**src/rtl/attack_map_arbiter.sv**
```systemverilog
// Round-robin arbiter that shares one attack-map evaluator among NUM_REQ requesters.
// Each grant launches one evaluation and returns the map, or a timeout response, to the winner.
`timescale 1ns/1ps

module attack_map_arbiter #(
   parameter int PIECE_WIDTH = 4,
   parameter int BOARD_WIDTH = PIECE_WIDTH * 64,
   parameter int NUM_REQ     = 4,
   parameter int TIMEOUT     = 31
) (
   input  logic                           clk,
   input  logic                           reset,
   input  logic [NUM_REQ-1:0]             req_valid,
   input  logic [NUM_REQ*BOARD_WIDTH-1:0] req_board,
   input  logic [NUM_REQ-1:0]             req_attacker,
   output logic [NUM_REQ-1:0]             req_ready,
   output logic [BOARD_WIDTH-1:0]         eval_board,
   output logic                           eval_attacker,
   output logic                           eval_board_valid,
   input  logic [63:0]                    eval_map,
   input  logic                           eval_map_valid,
   output logic [NUM_REQ-1:0]             rsp_valid,
   output logic [63:0]                    rsp_map,
   output logic                           rsp_timeout,
   output logic                           busy
);

   localparam int GRANT_W = $clog2(NUM_REQ);
   localparam int CNT_W   = $clog2(TIMEOUT + 1);

   localparam logic [GRANT_W:0]   NUM_REQ_EXT = (GRANT_W + 1)'(NUM_REQ);
   localparam logic [GRANT_W-1:0] LAST_REQ    = GRANT_W'(NUM_REQ - 1);
   localparam logic [CNT_W-1:0]   CNT_LIMIT   = CNT_W'(TIMEOUT);

   localparam logic [1:0] S_IDLE    = 2'd0;
   localparam logic [1:0] S_LAUNCH  = 2'd1;
   localparam logic [1:0] S_WAIT    = 2'd2;
   localparam logic [1:0] S_RESPOND = 2'd3;

   logic [1:0]             r_state;
   logic [GRANT_W-1:0]     r_rr_ptr;
   logic [GRANT_W-1:0]     r_grant;
   logic [CNT_W-1:0]       r_cnt;
   logic [NUM_REQ-1:0]     r_req_ready;
   logic [BOARD_WIDTH-1:0] r_eval_board;
   logic                   r_eval_attacker;
   logic                   r_eval_board_valid;
   logic [NUM_REQ-1:0]     r_rsp_valid;
   logic [63:0]            r_rsp_map;
   logic                   r_rsp_timeout;

   logic [BOARD_WIDTH-1:0] w_boards [NUM_REQ];
   logic [NUM_REQ-1:0]     w_rot;
   logic [GRANT_W-1:0]     w_off;
   logic [GRANT_W:0]       w_sum;
   logic [GRANT_W-1:0]     w_grant;
   logic                   w_any;
   logic [GRANT_W-1:0]     w_next_ptr;
   logic [NUM_REQ-1:0]     w_grant_oh;

   for (genvar i = 0; i < NUM_REQ; i++) begin : g_board
      assign w_boards[i] = req_board[i*BOARD_WIDTH +: BOARD_WIDTH];
   end

   // Rotate requests so bit 0 is the requester at rr_ptr; the lowest set bit is the winner.
   assign w_rot = NUM_REQ'({req_valid, req_valid} >> r_rr_ptr);
   assign w_any = |req_valid;

   // NOTE: every always_comb output gets a default first, so no path can infer a latch.
   always_comb begin
      w_off = '0;
      for (int k = NUM_REQ - 1; k >= 0; k--) begin
         if (w_rot[k]) w_off = GRANT_W'(k);
      end
   end

   assign w_sum      = {1'b0, r_rr_ptr} + {1'b0, w_off};
   assign w_grant    = (w_sum >= NUM_REQ_EXT) ? GRANT_W'(w_sum - NUM_REQ_EXT) : w_sum[GRANT_W-1:0];
   assign w_next_ptr = (r_grant == LAST_REQ) ? '0 : r_grant + GRANT_W'(1);
   assign w_grant_oh = NUM_REQ'(1) << r_grant;

   // NOTE: sequential state uses non-blocking assignments so all registers update together.
   always_ff @(posedge clk or negedge reset) begin
      if (!reset) begin
         r_state            <= S_IDLE;
         r_rr_ptr           <= '0;
         r_grant            <= '0;
         r_cnt              <= '0;
         r_req_ready        <= '0;
         r_eval_board       <= '0;
         r_eval_attacker    <= 1'b0;
         r_eval_board_valid <= 1'b0;
         r_rsp_valid        <= '0;
         r_rsp_map          <= '0;
         r_rsp_timeout      <= 1'b0;
      end else begin
         r_req_ready        <= '0;
         r_eval_board_valid <= 1'b0;
         r_rsp_valid        <= '0;
         case (r_state)
            S_IDLE: begin
               if (w_any) begin
                  r_grant         <= w_grant;
                  r_eval_board    <= w_boards[w_grant];
                  r_eval_attacker <= req_attacker[w_grant];
                  r_req_ready     <= NUM_REQ'(1) << w_grant;
                  r_state         <= S_LAUNCH;
               end
            end
            S_LAUNCH: begin
               r_eval_board_valid <= 1'b1;
               r_cnt              <= '0;
               r_state            <= S_WAIT;
            end
            S_WAIT: begin
               // A result in the final cycle still beats the timeout.
               if (eval_map_valid) begin
                  r_rsp_map     <= eval_map;
                  r_rsp_timeout <= 1'b0;
                  r_rsp_valid   <= w_grant_oh;
                  r_state       <= S_RESPOND;
               end else if (r_cnt == CNT_LIMIT) begin
                  r_rsp_map     <= '0;
                  r_rsp_timeout <= 1'b1;
                  r_rsp_valid   <= w_grant_oh;
                  r_state       <= S_RESPOND;
               end else begin
                  r_cnt <= r_cnt + CNT_W'(1);
               end
            end
            S_RESPOND: begin
               r_rr_ptr <= w_next_ptr;
               r_state  <= S_IDLE;
            end
            default: r_state <= S_IDLE;
         endcase
      end
   end

   assign req_ready        = r_req_ready;
   assign eval_board       = r_eval_board;
   assign eval_attacker    = r_eval_attacker;
   assign eval_board_valid = r_eval_board_valid;
   assign rsp_valid        = r_rsp_valid;
   assign rsp_map          = r_rsp_map;
   assign rsp_timeout      = r_rsp_timeout;
   assign busy             = (r_state != S_IDLE);

endmodule
```
**config.mk**
```make
export PLATFORM = asap7
export DESIGN_NAME = attack_map_arbiter
export DESIGN_NICKNAME = d
export VERILOG_FILES = /design/src/rtl/attack_map_arbiter.sv
export SDC_FILE = /design/constraint.sdc
export NUM_CORES = 1
export LEC_CHECK = 0
export BUFFER_PORTS_ARGS = -buffer_cell BUFx2_ASAP7_75t_R
export CORE_AREA = 0.8 0.8 47.6 47.8
export CORNER = BC
export CTS_BUF_LIST = BUFx8_ASAP7_75t_R BUFx16f_ASAP7_75t_R
export CTS_CLUSTER_SIZE = 8
export DETAILED_ROUTE_END_ITERATION = 7
export DIE_AREA = 0 0 48.4 48.6
export HOLD_SLACK_MARGIN = 5.0
export PLACE_DENSITY = 0.35
export SLEW_MARGIN = 5
export SYNTH_ARGS = -nofsm -noshare
export SYNTH_HDL_FRONTEND = slang
export SYNTH_SLANG_ARGS = --single-unit
```
**constraint.sdc**
```tcl
# times in ps, capacitances in fF
create_clock -name clk -period 539 [get_ports clk]
set_input_delay 26.95 -clock clk [delete_from_list [all_inputs] [get_ports clk]]
set_output_delay 26.95 -clock clk [all_outputs]
set_load 1 [all_outputs]
```
==> flow_metrics.tcl, run 1 <==
set metrics [dict create \
    hold_slack_ps 10.1 \
    yosys_warnings 1 \
    coreArea_um2 2200 \
    synth_cell_types 32 \
    syn-cell-area_um2 340 \
    grt_max_degree 77 \
    crit_top_cell "BUFx2" \
    maxSlewHeadroom 0.154 \
    critPathCaptureType "flop" \
    grt_pass1_wl_mm 29.2 \
    multiInputGateArea_um2 174 \
    period_minus_slack_ps 443 \
    hold_violations 0 \
    fin_ws_ps 96.4 \
    via_per_inst 7.01 \
    place_inst 4696 \
    drt_iter0_drc 1057 \
    nFillCells 11200 \
    finalSetupViolCount 0 \
    cts-buffers-inserted 48 \
    hold_path_class "in2reg" \
    diodes 0 \
    place_congestion 0.618 \
    slew_viol_final 0 \
    arrival_ps 505 \
    num_rows 174 \
    critPathLaunchType "flop" \
    power_density_nw_per_um2 16300 \
    synth_seq_cells 342 \
    cap_violations 0 \
    areaGrowthSynthToFinish_pct 74.7 \
    final-seq-area_um2 130 \
    cp_slowest_cell "DFFASRHQNx1" \
    crit_type "reg2reg" \
    worst_pin_slew_ps 271 \
    cts_setup_buffers 0 \
    io_buffers 1430 \
    cts_tree "built" \
    route.detailed.drc 0 \
    clk_pin_slew_ps 9 \
    critPathBufInv 4 \
    fin_nets 7020 \
    vias 44600 \
    leakage_nw 318 \
    overflow 0 \
    crit_required_ps 602 \
    fmax_mhz 2260 \
    avgSynthCellArea_um2 0.126 \
    synthCells 2690 \
    start_util 0.155 \
    critical-path-max-stage-delay_ps 68 \
    yosysSeqAreaShare 0.381 \
    drive_above_1_share 0.622 \
    fin_tns_setup_ps 0 \
    wl_per_cell_um 3.56 \
    dieArea_um2 2350 \
    critical_path.max_fanout 71 \
    dpl.hpwl_mm 17.5 \
    dp_slack_ps 164 \
    drt_wl_total_mm 22.6 \
    fin_cells 6359 \
    track_usage 0.109 \
    clkSinkCount 342 \
    die_h_um 48.6 \
    fin_worst_skew_ps 11.4 \
    drtAntennaViolNets 0 \
    grt_setup_unrepaired "no" \
    status "complete, no violations" \
    total_power_mw 9.70 \
    cp_cell_sequence "NOR3x1 > OR3x4 > OA21x2 > AND2x4 > BUFx6f > AO21x1 > BUFx2 > OA211x2 > BUFx2 > BUFx2" \
    cts_buffer_depth 3 \
    firstDrtPassIters 5 \
    num_io_pins 1431 \
    route.m4.wl_mm 3.04 \
    irDropWorstVdd_mv 5.65 \
    grt_pass1_vias 37200 \
    die_w_um 48.4 \
    clock_latency_ps 74 \
    dr_wl_m3_mm 9.25 \
    fin_crit_sh 0.821 \
    clockRootBuffer "BUFx16f" \
    m2Wirelength_mm 8.48 \
    critPathTopFamily "simple AND/OR/NAND/NOR gates" \
    h-tree-depth 2 \
]
-- metal layers --
layer  track usage  vias to the layer above
M7               0                        -
M4          0.0650                     1004
M3           0.184                     3649
M2           0.236                    24300
M6               0                        6
M1               -                    15600
M5          0.0588                       16
-- stage by stage --
step                      utilization  area [um^2]
final                           0.271          595
after CTS                       0.249          546
after global routing            0.271          595
after detailed placement        0.209          459
after floorplan                     -          355
after global placement          0.209          459
-- cells in the final DEF (no fill, tap or decap) --
cell,instances
OA211x2,258
XOR2x2,1
NOR3x1,1
TIEHIx1,342
AOI22x1,2
NAND2x2,3
INVx1,347
NAND3x2,1
AO211x2,1
OR3x2,1
AO32x1,64
NOR2x1,6
CKINVDCx20,3
BUFx8,3
BUFx16f,50
OR3x4,1
AND2x2,223
BUFx3,62
OR3x1,43
BUFx6f,20
OR4x1,2
NAND2x1,262
MAJx2,1
AND3x1,42
OAI21x1,5
AND3x2,1
BUFx2,3038
AO31x2,1
AO21x1,556
DFFASRHQNx1,342
AOI21x1,4
OA21x2,10
AO221x1,220
OR2x2,4
AO32x2,1
AO22x1,1
AND2x4,1
-- sequential cells by signal, summed over array words and instances, names as in the netlist --
signal            count
req_ready             4
rsp_valid             4
r_cnt                 5
eval_board_valid      1
r_rr_ptr              2
r_state               2
eval_board          256
r_grant               2
rsp_map              64
eval_attacker         1
rsp_timeout           1
-- kinds of logic (layout without fill, tap and decap cells) --
logic type / Yosys count / in the layout / synth area share
flops: 342 / 342 / 0.381
other cells: 1 / 342 / 0.000129
xor+xnor: 1 / 1 / 0.000471
buf+inv: 631 / 3523 / 0.108
fa+ha+maj: 1 / 1 / 0.000386
simple gates: 591 / 591 / 0.153
compound gates: 1123 / 1123 / 0.357
-- tightest hold or removal path, cell delays in order --
cell,delay [ps]
BUFx2,12
AO21x1,17
OA211x2,22
BUFx2,13
-- path summary, 6_finish.rpt --
kind	startpoint	to	slack [ps]	cells after the start
max	r_rr_ptr[0]	eval_board[62]	96	10
min	req_board[887]	eval_board[119]	10	4
max reg2reg	r_rr_ptr[0]	eval_board[62]	96	10
min reg2reg	r_cnt[2]	r_cnt[2]	40	1
max in group asynchronous	reset	eval_board[237]	399	7
min in group asynchronous	reset	eval_board[90]	29	6
-- power breakdown --
| part | internal, mW | leakage [nW] | total (mW) | switching (mW) |
|---|---|---|---|---|
| Sequential | 1.72 | 41.0 | 2.08 | 0.360 |
| Clock | 0.840 | 16.8 | 1.36 | 0.520 |
| Combinational | 3.52 | 261 | 6.25 | 2.73 |
| Total | 6.08 | 318 | 9.70 | 3.61 |
-- synth_stat cells, drive strengths merged --
library cell | instances | area (um^2)
AND2 | 224 | 19.6
AND3 | 43 | 3.78
AO21 | 556 | 48.6
AO211 | 1 | 0.233
AO22 | 1 | 0.131
AO221 | 220 | 32.1
AO31 | 1 | 0.233
AO32 | 65 | 7.58
AOI21 | 4 | 0.467
AOI22 | 2 | 0.292
BUF | 284 | 21.6
DFFASRHQN | 342 | 130
INV | 347 | 15.2
MAJ | 1 | 0.131
NAND2 | 265 | 23.3
NAND3 | 1 | 0.292
NOR2 | 6 | 0.525
NOR3 | 1 | 0.160
OA21 | 10 | 1.02
OA211 | 258 | 30.1
OAI21 | 5 | 0.583
OR2 | 4 | 0.350
OR3 | 45 | 3.97
OR4 | 2 | 0.204
TIEHI | 1 | 0.0437
XOR2 | 1 | 0.160
-- area by class of cell --
| cell class | instances | area share |
|---|---|---|
| Clock buffer | 49 | 0.0262 |
| Clock inverter | 3 | 0.00280 |
| Tie cell | 342 | 0.0252 |
| Multi-Input combinational cell | 1716 | 0.293 |
| Tap cell | 436 | 0.0214 |
| Timing Repair Buffer | 3124 | 0.388 |
| Sequential cell | 342 | 0.218 |
| Inverter | 347 | 0.0255 |
-- timing repair --
item / in CTS / in global routing
endpoints found under the hold margin: 427 / 297
endpoints found under the setup margin: 0 / 0
hold buffers: 950 / 660
Power figures use the tool's default switching activity.
==> run 2: changes to the inputs <==
--- a/config.mk
+++ b/config.mk
@@ -5,15 +5,16 @@
 export SDC_FILE = /design/constraint.sdc
 export NUM_CORES = 1
 export LEC_CHECK = 0
+export ABC_AREA = 1
 export BUFFER_PORTS_ARGS = -buffer_cell BUFx2_ASAP7_75t_R
-export CORE_AREA = 0.8 0.8 47.6 47.8
+export CORE_AREA = 0.8 0.8 48.1 48.3
 export CORNER = BC
 export CTS_BUF_LIST = BUFx8_ASAP7_75t_R BUFx16f_ASAP7_75t_R
 export CTS_CLUSTER_SIZE = 8
 export DETAILED_ROUTE_END_ITERATION = 7
-export DIE_AREA = 0 0 48.4 48.6
+export DIE_AREA = 0 0 48.9 49.1
 export HOLD_SLACK_MARGIN = 5.0
-export PLACE_DENSITY = 0.35
+export PLACE_DENSITY = 0.41
 export SLEW_MARGIN = 5
 export SYNTH_ARGS = -nofsm -noshare
 export SYNTH_HDL_FRONTEND = slang
==> constraint.sdc (replaced) <==
# times in ps, capacitances in fF
create_clock -name clk -period 360 [get_ports clk]
set_input_delay 18 -clock clk [delete_from_list [all_inputs] [get_ports clk]]
set_output_delay 18 -clock clk [all_outputs]
set_load 1 [all_outputs]
==> flow_metrics.tcl, run 2 <==
set metrics [dict create \
    die_h_um 49.1 \
    cts_buffer_depth 3 \
    cts-buffers-inserted 48 \
    power_frac_comb 0.801 \
    clock_latency_ps 70 \
    drtAntennaViolNets 0 \
    hold_violations 233 \
    fin_worst_skew_ps 7.70 \
    leakage_nw 415 \
    diodes 0 \
    vias 54800 \
    start_util 0.200 \
    fmax_mhz 2830 \
    clkSinkCount 342 \
    seqPwrFrac 0.116 \
    hold_path_class "in2reg" \
    synth_cell_types 31 \
    utilization 0.354 \
    min_from "req_board[995]" \
    final_cell_mix "4032 x BUFx2, 891 x AOI21x1, 673 x OAI21x1" \
    design_area_um2 791 \
    slew_viol_final 0 \
    yosysTopAreaCell "DFFASRHQNx1" \
    cts_tree "built" \
    avgSynthCellArea_um2 0.119 \
    swShare 0.513 \
    ys_async_sr_fraction 1.00 \
    drt_iter0_drc 483 \
    place_inst 5843 \
    largest_register_ffs 256 \
    p_int_mw 11.8 \
    ys_top_cells_by_area "DFFASRHQNx1 29%, AOI21x1 23%, OAI21x1 18%" \
    m2Wirelength_mm 8.96 \
    irDropWorstVdd_mv 11.4 \
    grt_setup_unrepaired "yes" \
    io_buffers 1430 \
    dieArea_um2 2400 \
    crit_start "r_rr_ptr[0]" \
    critPathLaunchType "flop" \
    clk_pin_slew_ps 9 \
    arrival_ps 417 \
    route.m4.wl_mm 2.66 \
    num_io_pins 1431 \
    grt_pass1_wl_mm 31.7 \
    critical-path-max-stage-delay_ps 45 \
    switchingPower_mw 12.5 \
    drt_wl_total_mm 24.2 \
    final_common_cell "BUFx2" \
    crit_type "reg2reg" \
    fin_cells 8533 \
    critPathBufInv 4 \
    route.detailed.drc 0 \
    h-tree-depth 2 \
    overflow 0 \
    critical_path.max_fanout 45 \
    crit_required_ps 424 \
    finalSetupViolCount 0 \
    power_density_nw_per_um2 30700 \
    yosysSeqAreaShare 0.290 \
    via_per_inst 6.43 \
    synth_seq_cells 342 \
    coreArea_um2 2230 \
    hold_slack_ps -25.4 \
    grt_pass1_vias 44600 \
    clkPwrFrac 0.083 \
    critPathTopFamily "simple AND/OR/NAND/NOR gates" \
    synthTopCellsByCount "891 x AOI21x1, 673 x OAI21x1, 611 x INVx1" \
    fin_crit_sh 0.981 \
    clockRootBuffer "BUFx16f" \
    period_minus_slack_ps 353 \
    place_congestion 0.615 \
    timing.rr.start "r_rr_ptr[0]" \
    synth_top_area_frac 0.290 \
    yosys_warnings 1 \
    wl_per_cell_um 2.84 \
    critPathCaptureType "flop" \
    fin_nets 9192 \
    violations "negative hold slack" \
    firstDrtPassIters 4 \
    synthCells 3761 \
    maxSlewHeadroom 0.289 \
    cp_cell_sequence "BUFx6f > INVx4 > NAND2x1 > AOI21x1 > NOR2x1 > OAI21x1 > BUFx6f > NAND3x2 > XOR2x2 > BUFx24 > NAND2x2 > AOI21x1" \
    synth.most_common_cell "AOI21x1" \
    grt_max_degree 101 \
    drive_above_1_share 0.539 \
    die_w_um 48.9 \
    synth_ff_type "DFFASRHQNx1" \
    nFillCells 11600 \
    syn-cell-area_um2 448 \
    dr_wl_m3_mm 11.1 \
    track_usage 0.113 \
    cp_slowest_cell "NAND2x2" \
    cap_violations 0 \
    num_rows 175 \
    place_area_um2 578 \
    status "complete, but fails checks" \
    worst_pin_slew_ps 227 \
    areaGrowthSynthToFinish_pct 76.7 \
    dpl.hpwl_mm 18.7 \
    fin_tns_setup_ps 0 \
]
==> run 2: path summary, 6_finish.rpt <==
kind,end,slack (ps),cells after the start
setup / recovery,eval_board[39],7,12
hold / removal,eval_board[227],-25,5
setup reg to reg,eval_board[39],7,12
hold reg to reg,rsp_timeout,41,1
max in group asynchronous,rsp_map[16],229,7
min in group asynchronous,req_ready[0],24,5
==> run 2: tightest hold or removal path, cell delays in order <==
cell	delay, ps
BUFx2	11
OAI21x1	5
NAND2x1	6
OAI21x1	9
OAI21x1	7
==> run 2: final cells by class <==
class	count	area, um^2	share of cell area
Timing Repair Buffer	4269	322	0.408
Tie cell	342	15.0	0.0189
Clock buffer	49	15.6	0.0197
Tap cell	438	12.8	0.0161
Clock inverter	3	1.37	0.00173
Multi-Input combinational cell	2475	267	0.338
Sequential cell	342	130	0.164
Inverter	615	27.1	0.0343
==> run 2: logic make-up (layout without fill, tap and decap cells) <==
group                     after synthesis  after routing  share of synthesized area
AOI/OAI and AO/OA                    1639           1639                      0.429
buffers and inverters                 943           4936                      0.116
and+or+nand+nor                       833            833                      0.164
DFF                                   342            342                      0.290
xor gates and xnor gates                3              3                    0.00107
other                                   1            342                  0.0000977
==> run 2: per-stage QoR <==
stage               setup WS, ps  total power [mW]
global route               -3.07              25.2
finish                      6.78              24.3
global placement            18.7              18.8
CTS                         3.35              22.3
detailed placement          15.3              18.8
floorplan                   79.2              14.9
==> run 2: what timing repair did <==
item                                     CTS  global route
endpoints found under the hold margin    431           320
hold buffers                            1181          1423
setup buffers                              0            28
endpoints found under the setup margin     0           145
==> run 2: metal layers <==
metal  GRT usage  up-vias  share of wire
M1             -    20400              -
M2         0.253    29500           0.37
M3         0.214     3870           0.46
M4        0.0457     1075           0.11
M5        0.0435        6          0.062
M6             0        2              0
M7             0        -       0.000083
==> run 2: power groups by stage <==
stage | clock network, mW | registers, mW | logic, mW
2_1_floorplan | 0 | 2.83 | 12.1
3_3_place_gp | 0 | 2.85 | 16.0
3_5_place_dp | 0 | 2.85 | 16.0
4_1_cts | 2.03 | 2.83 | 17.4
5_1_grt | 2.09 | 2.86 | 20.3
6_report | 2.00 | 2.83 | 19.4
==> run 3: changes to the inputs <==
--- a/config.mk
+++ b/config.mk
@@ -7,14 +7,15 @@
 export LEC_CHECK = 0
 export ABC_AREA = 1
 export BUFFER_PORTS_ARGS = -buffer_cell BUFx2_ASAP7_75t_R
-export CORE_AREA = 0.8 0.8 48.1 48.3
+export CORE_AREA = 1.5 1.5 47.5 47.7
 export CORNER = BC
 export CTS_BUF_LIST = BUFx8_ASAP7_75t_R BUFx16f_ASAP7_75t_R
 export CTS_CLUSTER_SIZE = 8
 export DETAILED_ROUTE_END_ITERATION = 7
-export DIE_AREA = 0 0 48.9 49.1
+export DIE_AREA = 0 0 49 49.2
 export HOLD_SLACK_MARGIN = 5.0
-export PLACE_DENSITY = 0.41
+export PLACE_DENSITY = 0.42
+export REMOVE_ABC_BUFFERS = 1
 export SLEW_MARGIN = 5
 export SYNTH_ARGS = -nofsm -noshare
 export SYNTH_HDL_FRONTEND = slang
==> flow_metrics.tcl, run 3 (synthesis results as in run 2) <==
set metrics [dict create \
    status "complete, but fails checks" \
    violations "negative hold slack" \
    hold_violations 194 \
    route.m4.wl_mm 3.26 \
    cp-endpoint "eval_board[96]" \
    regToRegSetupSlack_ps 4 \
    worst_pin_slew_ps 275 \
    fin_nets 9211 \
    critPathLaunchType "flop" \
    final_common_cell "BUFx2" \
    route.detailed.drc 0 \
    timing.rr.start "r_rr_ptr[0]" \
    rr_worst_depth 17 \
    power_density_nw_per_um2 30100 \
    drive_above_1_share 0.538 \
    hold_slack_ps -24.1 \
    drt_iter0_drc 513 \
    coreArea_um2 2110 \
    die_h_um 49.2 \
    place_area_um2 578 \
    start_util 0.212 \
    hold_depth 5 \
    clock_latency_ps 69 \
    worstReg2RegEnd "eval_board[96]" \
    fin_crit_sh 0.989 \
    cap_violations 0 \
    num_rows 170 \
    track_usage 0.113 \
    cts_tree "built" \
    fin_worst_skew_ps 9.60 \
    grt_pass1_vias 44000 \
    leakage_nw 415 \
    place_congestion 0.596 \
    h-tree-depth 2 \
    total_power_mw 23.8 \
    m2Wirelength_mm 8.42 \
    dr_wl_m3_mm 11.1 \
    crit_start "r_rr_ptr[0]" \
    clk_pin_slew_ps 9 \
    critical_path.max_fanout 22 \
    design_area_um2 791 \
    diodes 0 \
    irDropWorstVdd_mv 10.2 \
    arrival_ps 410 \
    areaGrowthSynthToFinish_pct 76.6 \
    cts_buffer_depth 3 \
    io_buffers 1430 \
    cts-buffers-inserted 48 \
    crit_required_ps 414 \
    hold_path_class "in2reg" \
    firstDrtPassIters 5 \
    num_io_pins 1431 \
    fin_cells 8540 \
    via_per_inst 6.44 \
    place_inst 5846 \
    drtAntennaViolNets 0 \
    wl_per_cell_um 2.87 \
    grt_setup_unrepaired "yes" \
    fmax_mhz 2810 \
    grt_max_degree 66 \
    period_minus_slack_ps 356 \
    dieArea_um2 2410 \
    nFillCells 11100 \
    final_cell_mix "4037 x BUFx2, 891 x AOI21x1, 673 x OAI21x1" \
    largest_register_ffs 256 \
    finalSetupViolCount 0 \
    drt_wl_total_mm 24.5 \
    slew_viol_final 0 \
    clkSinkCount 342 \
    overflow 0 \
    dpl.hpwl_mm 19.1 \
    utilization 0.375 \
    vias 55000 \
    grt_pass1_wl_mm 31.9 \
    clockRootBuffer "BUFx16f" \
    maxSlewHeadroom 0.141 \
    die_w_um 49 \
    critPathCaptureType "flop" \
    crit_type "reg2reg" \
]
[run 3: worst max-delay path, cell delays in order, from the launching register on]
cell,delay [ps]
DFFASRHQNx1,42
BUFx6f,17
BUFx4f,18
NAND2x2,10
INVx2,9
OAI21x1,8
NAND2x1,16
AOI21x1,22
BUFx3,20
OAI21x1,14
BUFx6f,18
BUFx6f,34
AOI21x1,16
NOR2x1,9
BUFx2,14
AOI21x1,8
AOI21x1,9
BUFx2,15
[run 3: layout make-up]
| cell class | count | area (um^2) | share of cell area |
|---|---|---|---|
| timing repair buffer | 4288 | 324 | 0.410 |
| sequential | 342 | 130 | 0.164 |
| inverter | 615 | 27.1 | 0.0343 |
| tap | 426 | 12.4 | 0.0157 |
| clock inverter | 3 | 0.962 | 0.00122 |
| tie | 342 | 15.0 | 0.0189 |
| clock buffer | 49 | 15.6 | 0.0197 |
| multi-input combinational | 2475 | 266 | 0.337 |
[run 3: layer usage]
metal / global-route usage / share of wire / vias to the layer above
M3: 0.210 / 0.46 / 4078
M5: 0.0514 / 0.068 / 4
M7: 0 / 0 / -
M1: - / - / 20400
M2: 0.236 / 0.34 / 29600
M4: 0.0605 / 0.13 / 906
M6: 0.000766 / 0.00024 / 2
[run 3: power by group]
group          total [mW]  internal [mW]  switching (mW)
Combinational        19.0           7.81            11.2
Sequential           2.83           2.61           0.217
Clock                1.97           1.24           0.732
[run 3: per-stage QoR]
step	TNS (ps)	setup WS, ps	hold slack [ps]
2_1_floorplan	-939641	-3664	1.10
3_3_place_gp	0	3.14	25.2
3_5_place_dp	0	0.882	23.7
4_1_cts	0	3.65	-45.2
5_1_grt	-10.4	-5.93	-31.6
6_report	0	4.00	-24.1
[run 3: repair_timing]
action / in CTS / in global routing
cloned: 0 / 2
gates resized for setup: 0 / 55
pin swaps: 0 / 8
setup buffers: 2 / 30
endpoints found under the setup margin: 34 / 164
hold buffers: 1183 / 1425
hold endpoints to repair: 435 / 320
[run 3: how the worst min path moves through the flow]
| stage | startpoint | end | slack [ps] |
|---|---|---|---|
| 2_1_floorplan | reset | eval_attacker | 1 |
| 3_3_place_gp | reset | eval_board[216] | 25 |
| 3_5_place_dp | reset | eval_board[216] | 24 |
| 4_1_cts | req_attacker[1] | eval_attacker | -45 |
| 5_1_grt | req_board[722] | eval_board[210] | -32 |
| 6_report | req_board[68] | eval_board[68] | -24 |
